**src/rtl/ppu_vram_arbiter.sv**
```systemverilog
// Shares the single PPU VRAM port between renderer fetches (always first) and CPU $2007 accesses.
// Define VRAM_ARB_STATS_EN to build the saturating stall_cnt counter; otherwise stall_cnt reads 0.
module ppu_vram_arbiter #(
    parameter int ADDR_W = 16,
    parameter int DATA_W = 8
) (
    input  logic              clk,
    input  logic              reset_n,
    input  logic              rend_active,
    input  logic [ADDR_W-1:0] rend_addr,
    output logic [DATA_W-1:0] rend_data,
    input  logic              cpu_req,
    input  logic              cpu_we,
    input  logic [ADDR_W-1:0] cpu_addr,
    input  logic [DATA_W-1:0] cpu_wdata,
    output logic              cpu_ack,
    output logic [DATA_W-1:0] cpu_rdata,
    output logic [ADDR_W-1:0] vram_addr,
    output logic              vram_we,
    output logic [DATA_W-1:0] vram_wdata,
    input  logic [DATA_W-1:0] vram_rdata,
    output logic              busy,
    output logic [15:0]       stall_cnt
);

    // state    | meaning
    // IDLE     | bus follows the renderer; a CPU request is taken in a cycle the renderer leaves free
    // CPU_ACC  | latched CPU access drives VRAM, unless the renderer reclaims the bus (abort)
    // CPU_DONE | ack pulse; read data for the CPU_ACC address arrives from VRAM this cycle
    typedef enum logic [1:0] {
        IDLE     = 2'd0,
        CPU_ACC  = 2'd1,
        CPU_DONE = 2'd2
    } state_t;

    state_t            state;
    state_t            state_nxt;
    logic [ADDR_W-1:0] a_q;
    logic              we_q;
    logic [DATA_W-1:0] wd_q;
    logic [DATA_W-1:0] rdata_q;
    logic              accept;
    logic              cpu_drive;

    always_ff @(posedge clk or negedge reset_n) begin
        if (!reset_n) begin
            state <= IDLE;
        end else begin
            state <= state_nxt;
        end
    end

    always_comb begin
        state_nxt = state;
        accept    = 1'b0;
        cpu_drive = 1'b0;
        cpu_ack   = 1'b0;
        case (state)
            IDLE: begin
                if (cpu_req && !rend_active) begin
                    accept    = 1'b1;
                    state_nxt = CPU_ACC;
                end
            end
            CPU_ACC: begin
                if (!rend_active) begin
                    cpu_drive = 1'b1;
                    state_nxt = CPU_DONE;
                end else begin
                    state_nxt = IDLE;
                end
            end
            CPU_DONE: begin
                cpu_ack   = 1'b1;
                state_nxt = IDLE;
            end
            default: state_nxt = IDLE;
        endcase
    end

    always_ff @(posedge clk or negedge reset_n) begin
        if (!reset_n) begin
            a_q     <= '0;
            we_q    <= 1'b0;
            wd_q    <= '0;
            rdata_q <= '0;
        end else begin
            if (accept) begin
                a_q  <= cpu_addr;
                we_q <= cpu_we;
                wd_q <= cpu_wdata;
            end
            if (cpu_ack && !we_q) begin
                rdata_q <= vram_rdata;
            end
        end
    end

    // Read data is bypassed during the ack cycle so it is valid alongside cpu_ack, then held in rdata_q.
    assign cpu_rdata  = (cpu_ack && !we_q) ? vram_rdata : rdata_q;

    assign vram_addr  = cpu_drive ? a_q : rend_addr;
    assign vram_we    = cpu_drive & we_q;
    assign vram_wdata = cpu_drive ? wd_q : '0;
    assign rend_data  = vram_rdata;
    assign busy       = (state != IDLE);

`ifdef VRAM_ARB_STATS_EN
    logic stall_inc;

    assign stall_inc = rend_active && (((state == IDLE) && cpu_req) || (state == CPU_ACC));

    always_ff @(posedge clk or negedge reset_n) begin
        if (!reset_n) begin
            stall_cnt <= '0;
        end else if (stall_inc && (stall_cnt != 16'hFFFF)) begin
            stall_cnt <= stall_cnt + 16'd1;
        end
    end
`else
    assign stall_cnt = '0;
`endif

endmodule

```
**config.mk**
```make
export PLATFORM = asap7
export DESIGN_NAME = ppu_vram_arbiter
export DESIGN_NICKNAME = d
export VERILOG_FILES = /design/src/rtl/ppu_vram_arbiter.sv
export SDC_FILE = /design/constraint.sdc
export NUM_CORES = 1
export LEC_CHECK = 0
export ABC_AREA = 0
export BUFFER_PORTS_ARGS = -buffer_cell BUFx2_ASAP7_75t_R
export CAP_MARGIN = 30
export CELL_PAD_IN_SITES_DETAIL_PLACEMENT = 0
export CELL_PAD_IN_SITES_GLOBAL_PLACEMENT = 2
export CORE_ASPECT_RATIO = 1.4
export CORE_MARGIN = 1.5
export CORE_UTILIZATION = 26
export CORNER = BC
export DETAILED_ROUTE_END_ITERATION = 10
export PLACE_DENSITY_LB_ADDON = 0.1
export SYNTH_ARGS = -nofsm -noshare
export SYNTH_HDL_FRONTEND = slang
export SYNTH_SLANG_ARGS = --single-unit
```
**constraint.sdc**
```tcl
# times in ps, capacitances in fF
create_clock -name clk -period 150 [get_ports clk]
set_input_delay 15 -clock clk [delete_from_list [all_inputs] [get_ports clk]]
set_output_delay 15 -clock clk [all_outputs]
set_load 1 [all_outputs]
```
==> summary.md, run 1 <==
| Metric | Value |
|---|---|
| Share of cells above drive strength 1 | 48.51% |
| CP max stage delay | 44 ps |
| PD cells | 23750 nW/um^2 |
| Gr ovfl total | 0 |
| Pins Over Slew Limit | 0 |
| Clk sinks | 35 |
| Vias in the first global route | 2762 |
| Req. time, crit path | 135 ps |
| Chip Width | 12.18 um |
| Register bit total from synthesis | 35 |
| Run status | finished with violations |
| Total Routing Usage GR | 5.933% |
| Relative slew slack | 63.19% |
| Top delay family on crit path | buffers and inverters |
| Syn avg cell area | 0.1294 sq um |
| Top-area cell type share of the netlist area | 43.27% |
| WS Path Type | reg -> out |
| CTS H-tree depth | 2 |
| Fill count | 666 |
| Maxcap violations | 0 |
| Critical Path End Type | primary output |
| Row count | 47 |
| Hpwl dp | 695.5 um |
| Wire per inst | 1.922 um |
| Clk root buf | BUFx4 |
| DRC Markers | 0 |
| Clock buffer depth | 2 |
| Clock skew | 2.850 ps |
| Flop2flop setup slack | -23 ps |
| Die H | 15.85 um |
| Worst EP arrival | 191 ps |
| Iter 0 DRT Violations | 50 |
| Critical path launch point type | flip-flop |
| WP buf/inv | 4 |
| Reg clk slew, reported paths | 17 ps |
| Area Growth Syn to Fin | 50.31% |
| Critical Path, Cell by Cell | BUFx3 > INVx4 > OR3x2 > BUFx3 > AO21x1 > BUFx2 |
| Post-Synthesis Cells | 237 |
| Cell depth of the worst min-delay path | 3 |
| Area after DPL | 41.10 sq um |
| Reg-to-reg critical path endpoint | wd_q[0] |
| Worst-skew pair later-pin latency | 42 ps |
| RR Startpoint | state[1] |
| Final ANT Viol Nets | 0 |
| R2R depth | 6 |
| Worst Tran Pin Value | 117.8 ps |
| Fmax | 4854 MHz |
| Routed WL | 957 um |
| First-pass GRT wire length | 1432 um |
| RSZ-0062 raised after global routing | true |
| Worst hold endpoint | a_q[3] |
| Crit-path max FO | 4 |
| Largest net degree at the start of global routing | 36 |
| I/O pins | 112 |
| Die area | 193.0 sq um |
| Register area share after synthesis | 43.27% |
| Most used cell, CP | BUFx3 |
| Initial core utilization | 26.48% |
| CTS tree | built |
| Via Count | 2811 |
| Hold Startpoint | cpu_addr[3] |
| Drt pass-1 iters | 2 |
| Count of different cell masters after synthesis | 21 |
| Core footprint | 115.8 sq um |
| WHS | 0.9818 ps |
| Post-route cell area | 46.09 sq um |
| Slowest CP cell | DFFASRHQNx1 |
| Input/output buffers | 95 |
| VDD IR-drop max | 0.005455 V |
| Global placer's final weighted congestion | 0.5080 |
| Top post-synthesis cells by area | DFFASRHQNx1, BUFx2, AND5x1 |
| CTS Buf Count | 5 |
| Setup violations, final | 68 |
| Failing checks | negative setup slack |
| Cell taking the most area after synthesis | DFFASRHQNx1 |
| Via density | 5.645 |
| Antenna diodes | 0 |
| Setup ws final | -56.03 ps |
| Final hold vios | 0 |
| Hold Path Class | in -> reg |
| Yosys warns | 1 |
| Fin crit share | 137.4% |
| Leakage | 24.82 nW |
| Nets | 456 |
| Final Critical Period | 206.0 ps |
| Synth Cell Area | 30.66 sq um |
==> cell usage in the layout, fill, tap and decap left out <==
| cell | count |
|---|---|
| BUFx12f | 3 |
| OR4x2 | 1 |
| AND4x1 | 24 |
| INVx2 | 1 |
| INVx1 | 37 |
| BUFx6f | 12 |
| INVx3 | 1 |
| NAND2x2 | 1 |
| INVx4 | 1 |
| AO21x1 | 26 |
| TIEHIx1 | 35 |
| AND5x1 | 25 |
| AND2x2 | 8 |
| BUFx3 | 48 |
| BUFx12 | 1 |
| BUFx4 | 5 |
| OR3x1 | 1 |
| DFFASRHQNx1 | 35 |
| BUFx4f | 1 |
| AOI21x1 | 7 |
| TIELOx1 | 16 |
| OR3x2 | 1 |
| AO21x2 | 16 |
| BUFx2 | 96 |
| NOR2x1 | 2 |
==> through the flow <==
step                      worst slack [ps]  instances   power, W  util [%]  setup TNS [ps]
final                               -56.03        498   0.001095     39.80           -2250
after global routing                -62.27        498   0.001136     39.80           -2641
after CTS                           -54.44        496   0.001103     39.67           -2111
after detailed placement            -10.37        454  0.0007782     35.49          -320.4
after global placement              -9.189        454  0.0007788     35.49          -277.7
after floorplan                     -3.979        286  0.0006435         -          -47.36
==> report_power, final <==
group | switching (W) | internal [W]
combinational | 0.000177 | 0.000241
clock | 0.000120 | 0.000141
sequential | 0.0000267 | 0.000389
==> cell type report <==
class / count / area [sq um] / area share [%]
repair buffers: 158 / 13.71 / 29.74
flip-flops and latches: 35 / 13.27 / 28.79
inverters: 40 / 1.837 / 3.986
clock buffers: 8 / 0.8894 / 1.930
multi-input cells: 112 / 11.42 / 24.77
tie cells: 51 / 2.231 / 4.840
well taps: 94 / 2.741 / 5.947
==> registers in the layout (all words and copies together) (netlist names) <==
register  cells
state         2
we_q          1
wd_q          8
rdata_q       8
a_q          16
==> timing repair <==
item | CTS | global route
setup endpoints to repair | 65 | 68
hold buffers | 20 | 2
pin swaps | 8 | 0
gates cloned | 6 | 0
endpoints found under the hold margin | 54 | 2
setup buffers | 13 | 3
gates resized for setup | 49 | 0
==> kinds of logic (layout without fill, tap and decap cells) <==
logic type / after synthesis / after routing / share of synthesized area, %
DFF: 35 / 35 / 43.27
buffers and inverters: 88 / 206 / 19.50
and+or+nand+nor: 63 / 63 / 21.54
other: 2 / 51 / 0.2853
AOI/OAI and AO/OA: 49 / 49 / 15.41
==> how the worst max path moves through the flow <==
stage | from | end | cells after the start
detailed placement | state[1] | cpu_rdata[6] | 5
global route | state[1] | vram_we | 6
CTS | state[1] | vram_we | 6
finish | state[1] | vram_addr[15] | 6
floorplan | state[1] | wd_q[0] | 7
global placement | state[1] | cpu_rdata[1] | 5
==> routing by layer <==
layer  routed length [um]  vias up  track usage (%)
M5                     73        0            2.982
M4                     87       68            2.488
M2                    330     1496            11.04
M3                    465      170            12.46
M1                      -     1077                -
M7                      0        -                0
M6                      0        0                0
==> tightest hold or removal path: stages <==
cell	delay [ps]
BUFx2	11
AND5x1	16
AO21x2	14
==> cells in the mapped netlist <==
cell and n:
NAND2x1 1, AO21x2 16, AOI21x1 7, BUFx6f 3, TIEHIx1 1, INVx2 1, OR3x1 2, AO21x1 26
OR4x1 1, TIELOx1 1, BUFx12f 2, NOR2x1 2, BUFx3 3, DFFASRHQNx1 35, AND4x1 24, BUFx2 40
INVx4 1, AND5x1 25, INVx3 1, INVx1 37, AND2x2 8
(Power assumes the default switching activity.)
==> run 2: changes to the inputs <==
Settings changed: CTS_BUF_LIST set to BUFx8_ASAP7_75t_R, SETUP_SLACK_MARGIN set to 20.0.
==> run 2 against run 1 <==
Clock-buffer cell count decreased by 2. Cell count shrank 5.0%. Die area unchanged. Highest routed layer unchanged. The run ends with negative hold slack, negative setup slack unresolved. Worst hold slack lost 6.5 ps. Maximum frequency is 3.7% higher. Final area decreased by 0.38%. Global-route usage about the same. Critical path depth did not move. Total power increased by 2.9%. Combinational power down 6.9%.
==> summary.md, run 2 (synthesis results as in run 1) <==
| Metric | Value |
|---|---|
| Final hold vios | 7 (+7) |
| Iter 0 DRT Violations | 47 (-6.0%) |
| Fill count | 657 (-1.4%) |
| CTS Buf Count | 5 (unchanged) |
| Worst Tran Pin Value | 124.1 ps (+6.278 ps) |
| Pins Over Slew Limit | 0 (unchanged) |
| Clk root buf | BUFx8 |
| Commonest non-fill, non-tap cells in the layout | BUFx2, BUFx3, INVx1, DFFASRHQNx1, TIEHIx1 |
| Sw Pwr | 0.0003343 W (+3.4%) |
| Failing checks | negative hold slack, negative setup slack |
| Clock skew | 1.110 ps (-1.740 ps) |
| Fin crit share | 132.5% (-4.8 points) |
| Hold Path Class | in -> async |
| Critical Path, Cell by Cell | BUFx6f > INVx5 > OR3x1 > BUFx6f > AO21x1 > BUFx3 |
| Antenna diodes | 0 (unchanged) |
| Chip Width | 12.18 um (unchanged) |
| Wire per inst | 2.015 um (+4.8%) |
| Share of cells above drive strength 1 | 46.17% (-2.3 points) |
| RSZ-0062 raised after global routing | true |
| Combinational Power Share | 34.6% (-3.6 points) |
| Vias in the first global route | 2540 (-8.0%) |
| Via Count | 2685 (-4.5%) |
| Row count | 47 (unchanged) |
| DRC Markers | 0 (unchanged) |
| Setup ws final | -48.76 ps (+7.270 ps) |
| VDD IR-drop max | 0.006572 V (+20%) |
| Clock buffer depth | 2 (unchanged) |
| Die area | 193.0 sq um (unchanged) |
| CTS H-tree depth | 2 (unchanged) |
| I/O pins | 112 (unchanged) |
| Final ANT Viol Nets | 0 (unchanged) |
| Worst EP arrival | 184 ps (-7 ps) |
| Area Growth Syn to Fin | 49.74% |
| Fmax | 5031 MHz (+3.7%) |
| Via density | 5.677 (+0.57%) |
| Initial core utilization | 26.48% (unchanged) |
| Worst Setup EP | cpu_rdata[6] |
| Relative slew slack | 61.23% (-2.0 points) |
| Leakage | 25.85 nW (+4.2%) |
| Drt pass-1 iters | 2 (unchanged) |
| Gr ovfl total | 0 (unchanged) |
| Die H | 15.85 um (unchanged) |
| Slowest CP cell | DFFASRHQNx1 |
| Crit-path max FO | 8 (+4) |
| Maxcap violations | 0 (unchanged) |
| Sequential power share | 37.3% (-0.7 points) |
| Max reg flops | 16 (unchanged) |
| Routed WL | 953 um (-0.42%) |
| Clock share of power | 28.1% (+4.2 points) |
| Input/output buffers | 95 (unchanged) |
| Post-route cell area | 45.91 sq um (-0.38%) |
| Total Routing Usage GR | 5.911% (-0.022 points) |
| Setup TNS | -2316 ps (-66.07 ps) |
| WS Path Type | reg -> out |
| Hold Buf Count CTS | 0 (-100%) |
| CP Launch Point | state[0] |
| First-pass GRT wire length | 1412 um (-1.4%) |
| Critical path launch point type | flip-flop |
| Largest net degree at the start of global routing | 38 (+5.6%) |
| Req. time, crit path | 135 ps (about the same) |
| CTS tree | built |
| Flop2flop setup slack | -34 ps (-11 ps) |
| Int Power | 0.0007920 W (+2.7%) |
| Core footprint | 115.8 sq um (unchanged) |
| Pwr Total | 0.001126 W (+2.9%) |
| DP Worst Slack | -13.13 ps (-2.766 ps) |
| Global placer's final weighted congestion | 0.4964 (-2.3%) |
| Reg-to-reg critical path endpoint | wd_q[7] |
| Critical Path End Type | primary output |
| Clk sinks | 35 (unchanged) |
| Setup violations, final | 63 (-7.4%) |
| WHS | -5.481 ps (-6.463 ps) |
| Hpwl dp | 678.2 um (-2.5%) |
| Nets | 431 (-5.5%) |
| PD cells | 24530 nW/um^2 (+3.3%) |
| Worst-skew pair later-pin latency | 36 ps (-6 ps) |
| Switching Fraction | 29.68% (+0.14 points) |
| Area after DPL | 41.06 sq um (-0.11%) |
| R2R depth | 7 (+1) |
| Top flop regs | a_q: 16 flops, rdata_q: 8 flops, wd_q: 8 flops |
| Reg clk slew, reported paths | 12 ps (-5 ps) |
| CP max stage delay | 48 ps (+4 ps) |
| RR Startpoint | state[1] |
| Commonest non-fill, non-tap cell in the layout | BUFx2 |
| Run status | finished with violations |
| Final Critical Period | 198.8 ps (-7.270 ps) |
| Most flops, register | a_q |
| Most used cell, CP | BUFx6f |
-- run 2: final cells by class --
| type | count | area, sq um | area share (%) |
|---|---|---|---|
| inverters | 40 | 1.954 | 4.255 |
| repair buffers | 133 | 12.54 | 27.31 |
| tie cells | 51 | 2.231 | 4.859 |
| flip-flops and latches | 35 | 13.27 | 28.90 |
| multi-input cells | 112 | 12.00 | 26.14 |
| clock inverters | 2 | 0.1312 | 0.2858 |
| well taps | 94 | 2.741 | 5.970 |
| clock buffers | 6 | 1.050 | 2.286 |
-- run 2: layer usage --
metal  up-vias  routed length [um]  share of wire, %  global-route usage (%)
M4          67                  85               8.9                   2.508
M5           0                  73               7.7                   2.791
M7           -                   0                 0                       0
M3         175                 463                49                   12.25
M6           0                   0                 0                       0
M2        1416                 331                35                   11.31
M1        1027                   -                 -                       -
-- run 2: how the worst min path moves through the flow --
| stage | end | slack (ps) | depth (start not counted) | from |
|---|---|---|---|---|
| after floorplan | a_q[0] | -2 | 0 | reset_n |
| after global placement | rdata_q[2] | 37 | 1 | rdata_q[2] |
| after detailed placement | rdata_q[3] | 37 | 1 | rdata_q[3] |
| after CTS | a_q[10] | 0.006 | 1 | reset_n |
| after global routing | a_q[10] | 0.4 | 1 | reset_n |
| final | a_q[10] | -5 | 1 | reset_n |
-- run 2: worst max-delay path: cells and delay by family, from the launching register on --
kind / cells / cell delay (ps)
flip-flops: 1 / 48
AO/OA/AOI/OAI: 1 / 18
buffers and inverters: 4 / 56
AND/OR/NAND/NOR: 1 / 23
-- run 2: power groups by stage --
stage	clock network, W	registers [W]	logic, W
after CTS	0.000324	0.000421	0.000381
after floorplan	0	0.000420	0.000235
final	0.000316	0.000421	0.000389
after global placement	0	0.000424	0.000337
after detailed placement	0	0.000425	0.000337
after global routing	0.000336	0.000424	0.000411
-- run 2: through the flow --
stage          instances  util (%)
2_1_floorplan        286         -
3_3_place_gp         447     35.45
3_5_place_dp         447     35.45
4_1_cts              466     38.64
5_1_grt              473     39.65
6_report             473     39.65
-- run 2: repair_timing --
| item | CTS | global route |
|---|---|---|
| endpoints found under the setup margin | 69 | 69 |
| gates resized for setup | 58 | 17 |
| setup buffers | 5 | 6 |
| cloned | 6 | 1 |
| pin swaps | 16 | 16 |
==> run 3: changes to the inputs <==
--- a/config.mk
+++ b/config.mk
@@ -17,5 +17,5 @@
 export CTS_BUF_LIST = BUFx8_ASAP7_75t_R
 export DETAILED_ROUTE_END_ITERATION = 10
-export PLACE_DENSITY_LB_ADDON = 0.1
+export PLACE_DENSITY = 0.8
 export SETUP_SLACK_MARGIN = 20.0
 export SYNTH_ARGS = -nofsm -noshare
==> constraint.sdc (replaced) <==
# times in ps, capacitances in fF
create_clock -name clk -period 150 [get_ports clk]
set_input_delay 15 -clock clk [delete_from_list [all_inputs] [get_ports clk]]
set_output_delay 15 -clock clk [all_outputs]
set_load 5 [all_outputs]
==> run 3 against run 2 <==
The flow finishes with violations (negative setup slack). Critical path depth unchanged. Total power up 14%. Combinational power up 35%. Cell count unchanged. Global-route usage down 0.22 points. Via count down 1.5%. Sequential share of layout area down 0.90 points. Maximum frequency down 0.10%.
==> summary.md, run 3 (synthesis results as in run 1) <==
| Metric | Value |
|---|---|
| FF/Latch Area | 13.27 sq um (unchanged) |
| Routed WL | 905 um (-5.0%) |
| Final hold vios | 0 (-7) |
| Fin crit share | 132.6% (+0.13 points) |
| Maxcap violations | 0 (unchanged) |
| Reg-to-reg critical path endpoint | wd_q[7] |
| Clock skew | 1.429 ps (+0.3183 ps) |
| Commonest non-fill, non-tap cells in the layout | BUFx2, BUFx6f, INVx1 |
| DR top layer | M5 |
| Fill count | 632 (-3.8%) |
| Setup ws final | -48.96 ps (-0.2000 ps) |
| CTS tree | built |
| Req. time, crit path | 135 ps (about the same) |
| DRC Markers | 0 (unchanged) |
| RR Startpoint | state[1] |
| Final Core Density | 40.92% (+1.3 points) |
| Clk root buf | BUFx8 |
| Worst hold endpoint | rdata_q[6] |
| Worst-skew pair later-pin latency | 36 ps (about the same) |
| PD cells | 27010 nW/um^2 (+10%) |
| Run status | finished with violations |
| Row count | 47 (unchanged) |
| First-pass GRT wire length | 1375 um (-2.6%) |
| Antenna diodes | 0 (unchanged) |
| Cell Count Post-Placement | 447 (unchanged) |
| Via Count | 2644 (-1.5%) |
| Die H | 15.85 um (unchanged) |
| Wl on M2 | 293 um (-11%) |
| CTS Buf Count | 5 (unchanged) |
| Leakage | 27.44 nW (+6.1%) |
| Worst Tran Pin Value | 117.5 ps (-6.520 ps) |
| Non-Filler Instances | 473 (unchanged) |
| Clock buffer depth | 2 (unchanged) |
| Gr ovfl total | 0 (unchanged) |
| RSZ-0062 raised after global routing | true |
| Chip Width | 12.18 um (unchanged) |
| Critical path launch point type | flip-flop |
| Commonest non-fill, non-tap cell in the layout | BUFx2 |
| I/O pins | 112 (unchanged) |
| Final Critical Period | 199.0 ps (+0.2000 ps) |
| Flop2flop setup slack | -25 ps (+10 ps) |
| Input/output buffers | 95 (unchanged) |
| Critical Path End Type | primary output |
| Pins Over Slew Limit | 0 (unchanged) |
| R2R depth | 6 (-1) |
| Final ANT Viol Nets | 0 (unchanged) |
| Die area | 193.0 sq um (unchanged) |
| WS Path Type | reg -> out |
| Area of the multi-input gates | 12.23 sq um (+1.9%) |
| Drt pass-1 iters | 4 (+2) |
| Initial core utilization | 26.48% (unchanged) |
| Vias in the first global route | 2699 (+6.3%) |
| Hold Path Class | in -> reg |
| Area Growth Syn to Fin | 54.54% |
| Hold Startpoint | vram_rdata[6] |
| Largest net degree at the start of global routing | 36 (-5.3%) |
| Via density | 5.590 (-1.5%) |
| Hpwl dp | 673 um (-0.77%) |
| Setup violations, final | 64 (+1.6%) |
| Top flop regs | a_q: 16 flops, rdata_q: 8 flops, wd_q: 8 flops |
| Most flops, register | a_q |
| Routed M3 length | 447 um (-3.5%) |
| Reg clk slew, reported paths | 11 ps (about the same) |
| Crit-path max FO | 8 (unchanged) |
| Wire per inst | 1.913 um (-5.0%) |
| Nets | 431 (unchanged) |
| Relative slew slack | 63.27% (+2.0 points) |
| CTS H-tree depth | 2 (unchanged) |
| Fmax | 5026 MHz (-0.10%) |
| Core footprint | 115.8 sq um (unchanged) |
| VDD IR-drop max | 0.007671 V (+17%) |
| M4 Wirelength | 75 um (-12%) |
| Clk sinks | 35 (unchanged) |
| Failing checks | negative setup slack |
| Cell depth of the worst min-delay path | 3 |
| Worst EP arrival | 184 ps (about the same) |
| Total Routing Usage GR | 5.690% (-0.22 points) |
| Iter 0 DRT Violations | 48 (+2.1%) |
| Global placer's final weighted congestion | 0.5273 (+6.2%) |
| Share of cells above drive strength 1 | 50.66% (+4.5 points) |
| Max reg flops | 16 (unchanged) |
run 3: cell count changes in the layout (fill, tap and decap cells not counted), sizes merged:
cell	before	now
BUF	139	140
INV	42	41
run 3: how the worst max path moves through the flow:
stage	slack, ps	from	to
floorplan	-4	state[1]	vram_addr[10]
global placement	-14	state[1]	cpu_rdata[1]
detailed placement	-15	state[1]	cpu_rdata[1]
CTS	-51	state[1]	cpu_rdata[1]
global route	-54	state[1]	vram_wdata[5]
finish	-49	state[1]	vram_wdata[5]
run 3: worst max-delay path, stage by stage (launching register included):
cell	delay, ps
DFFASRHQNx1	52
INVx4	7
OR3x2	33
BUFx6f	18
INVx6	8
AND2x4	15
BUFx6f	13
run 3: metrics by stage:
| step | setup TNS, ps | instance area [sq um] | power (W) | hold WS, ps | worst slack [ps] |
|---|---|---|---|---|---|
| final | -2133 | 47.39 | 0.001280 | 6.474 | -48.96 |
| after global routing | -2386 | 47.39 | 0.001320 | 6.268 | -54.43 |
| after CTS | -2131 | 46.95 | 0.001275 | 5.385 | -50.57 |
| after detailed placement | -350.1 | 41.14 | 0.0008499 | 36.85 | -14.77 |
| after global placement | -306.2 | 41.14 | 0.0008469 | 36.57 | -14.38 |
| after floorplan | -72.79 | 33.91 | 0.0007470 | -1.904 | -3.919 |
run 3: layout make-up:
cell class | count | share of cell area [%]
clock inverter | 1 | 0.09231
inverter | 40 | 4.031
clock buffer | 7 | 2.585
sequential | 35 | 28.00
multi-input combinational | 112 | 25.82
tie | 51 | 4.708
timing repair buffer | 133 | 28.98
tap | 94 | 5.785
run 3: what timing repair did:
item / 4_1_cts / 5_1_grt
setup buffers: 9 / 2
gates cloned: 6 / 0
hold buffers: 1 / 0
hold endpoints to repair: 2 / 0
pin swaps: 14 / 5
setup endpoints to repair: 69 / 70
gates resized for setup: 125 / 7
run 3: where the power goes:
group          total, W  leakage, nW  internal, W  switching (W)
registers      0.000420         4.04     0.000391      0.0000295
clock network  0.000333         1.08     0.000212       0.000121
logic          0.000527         22.3     0.000262       0.000265
run 3: per-layer routing:
metal  vias up  GRT usage [%]
M1        1027              -
M2        1370          10.34
M3         167          11.95
M4          80          1.994
M5           0          3.531
M6           0              0
M7           -              0
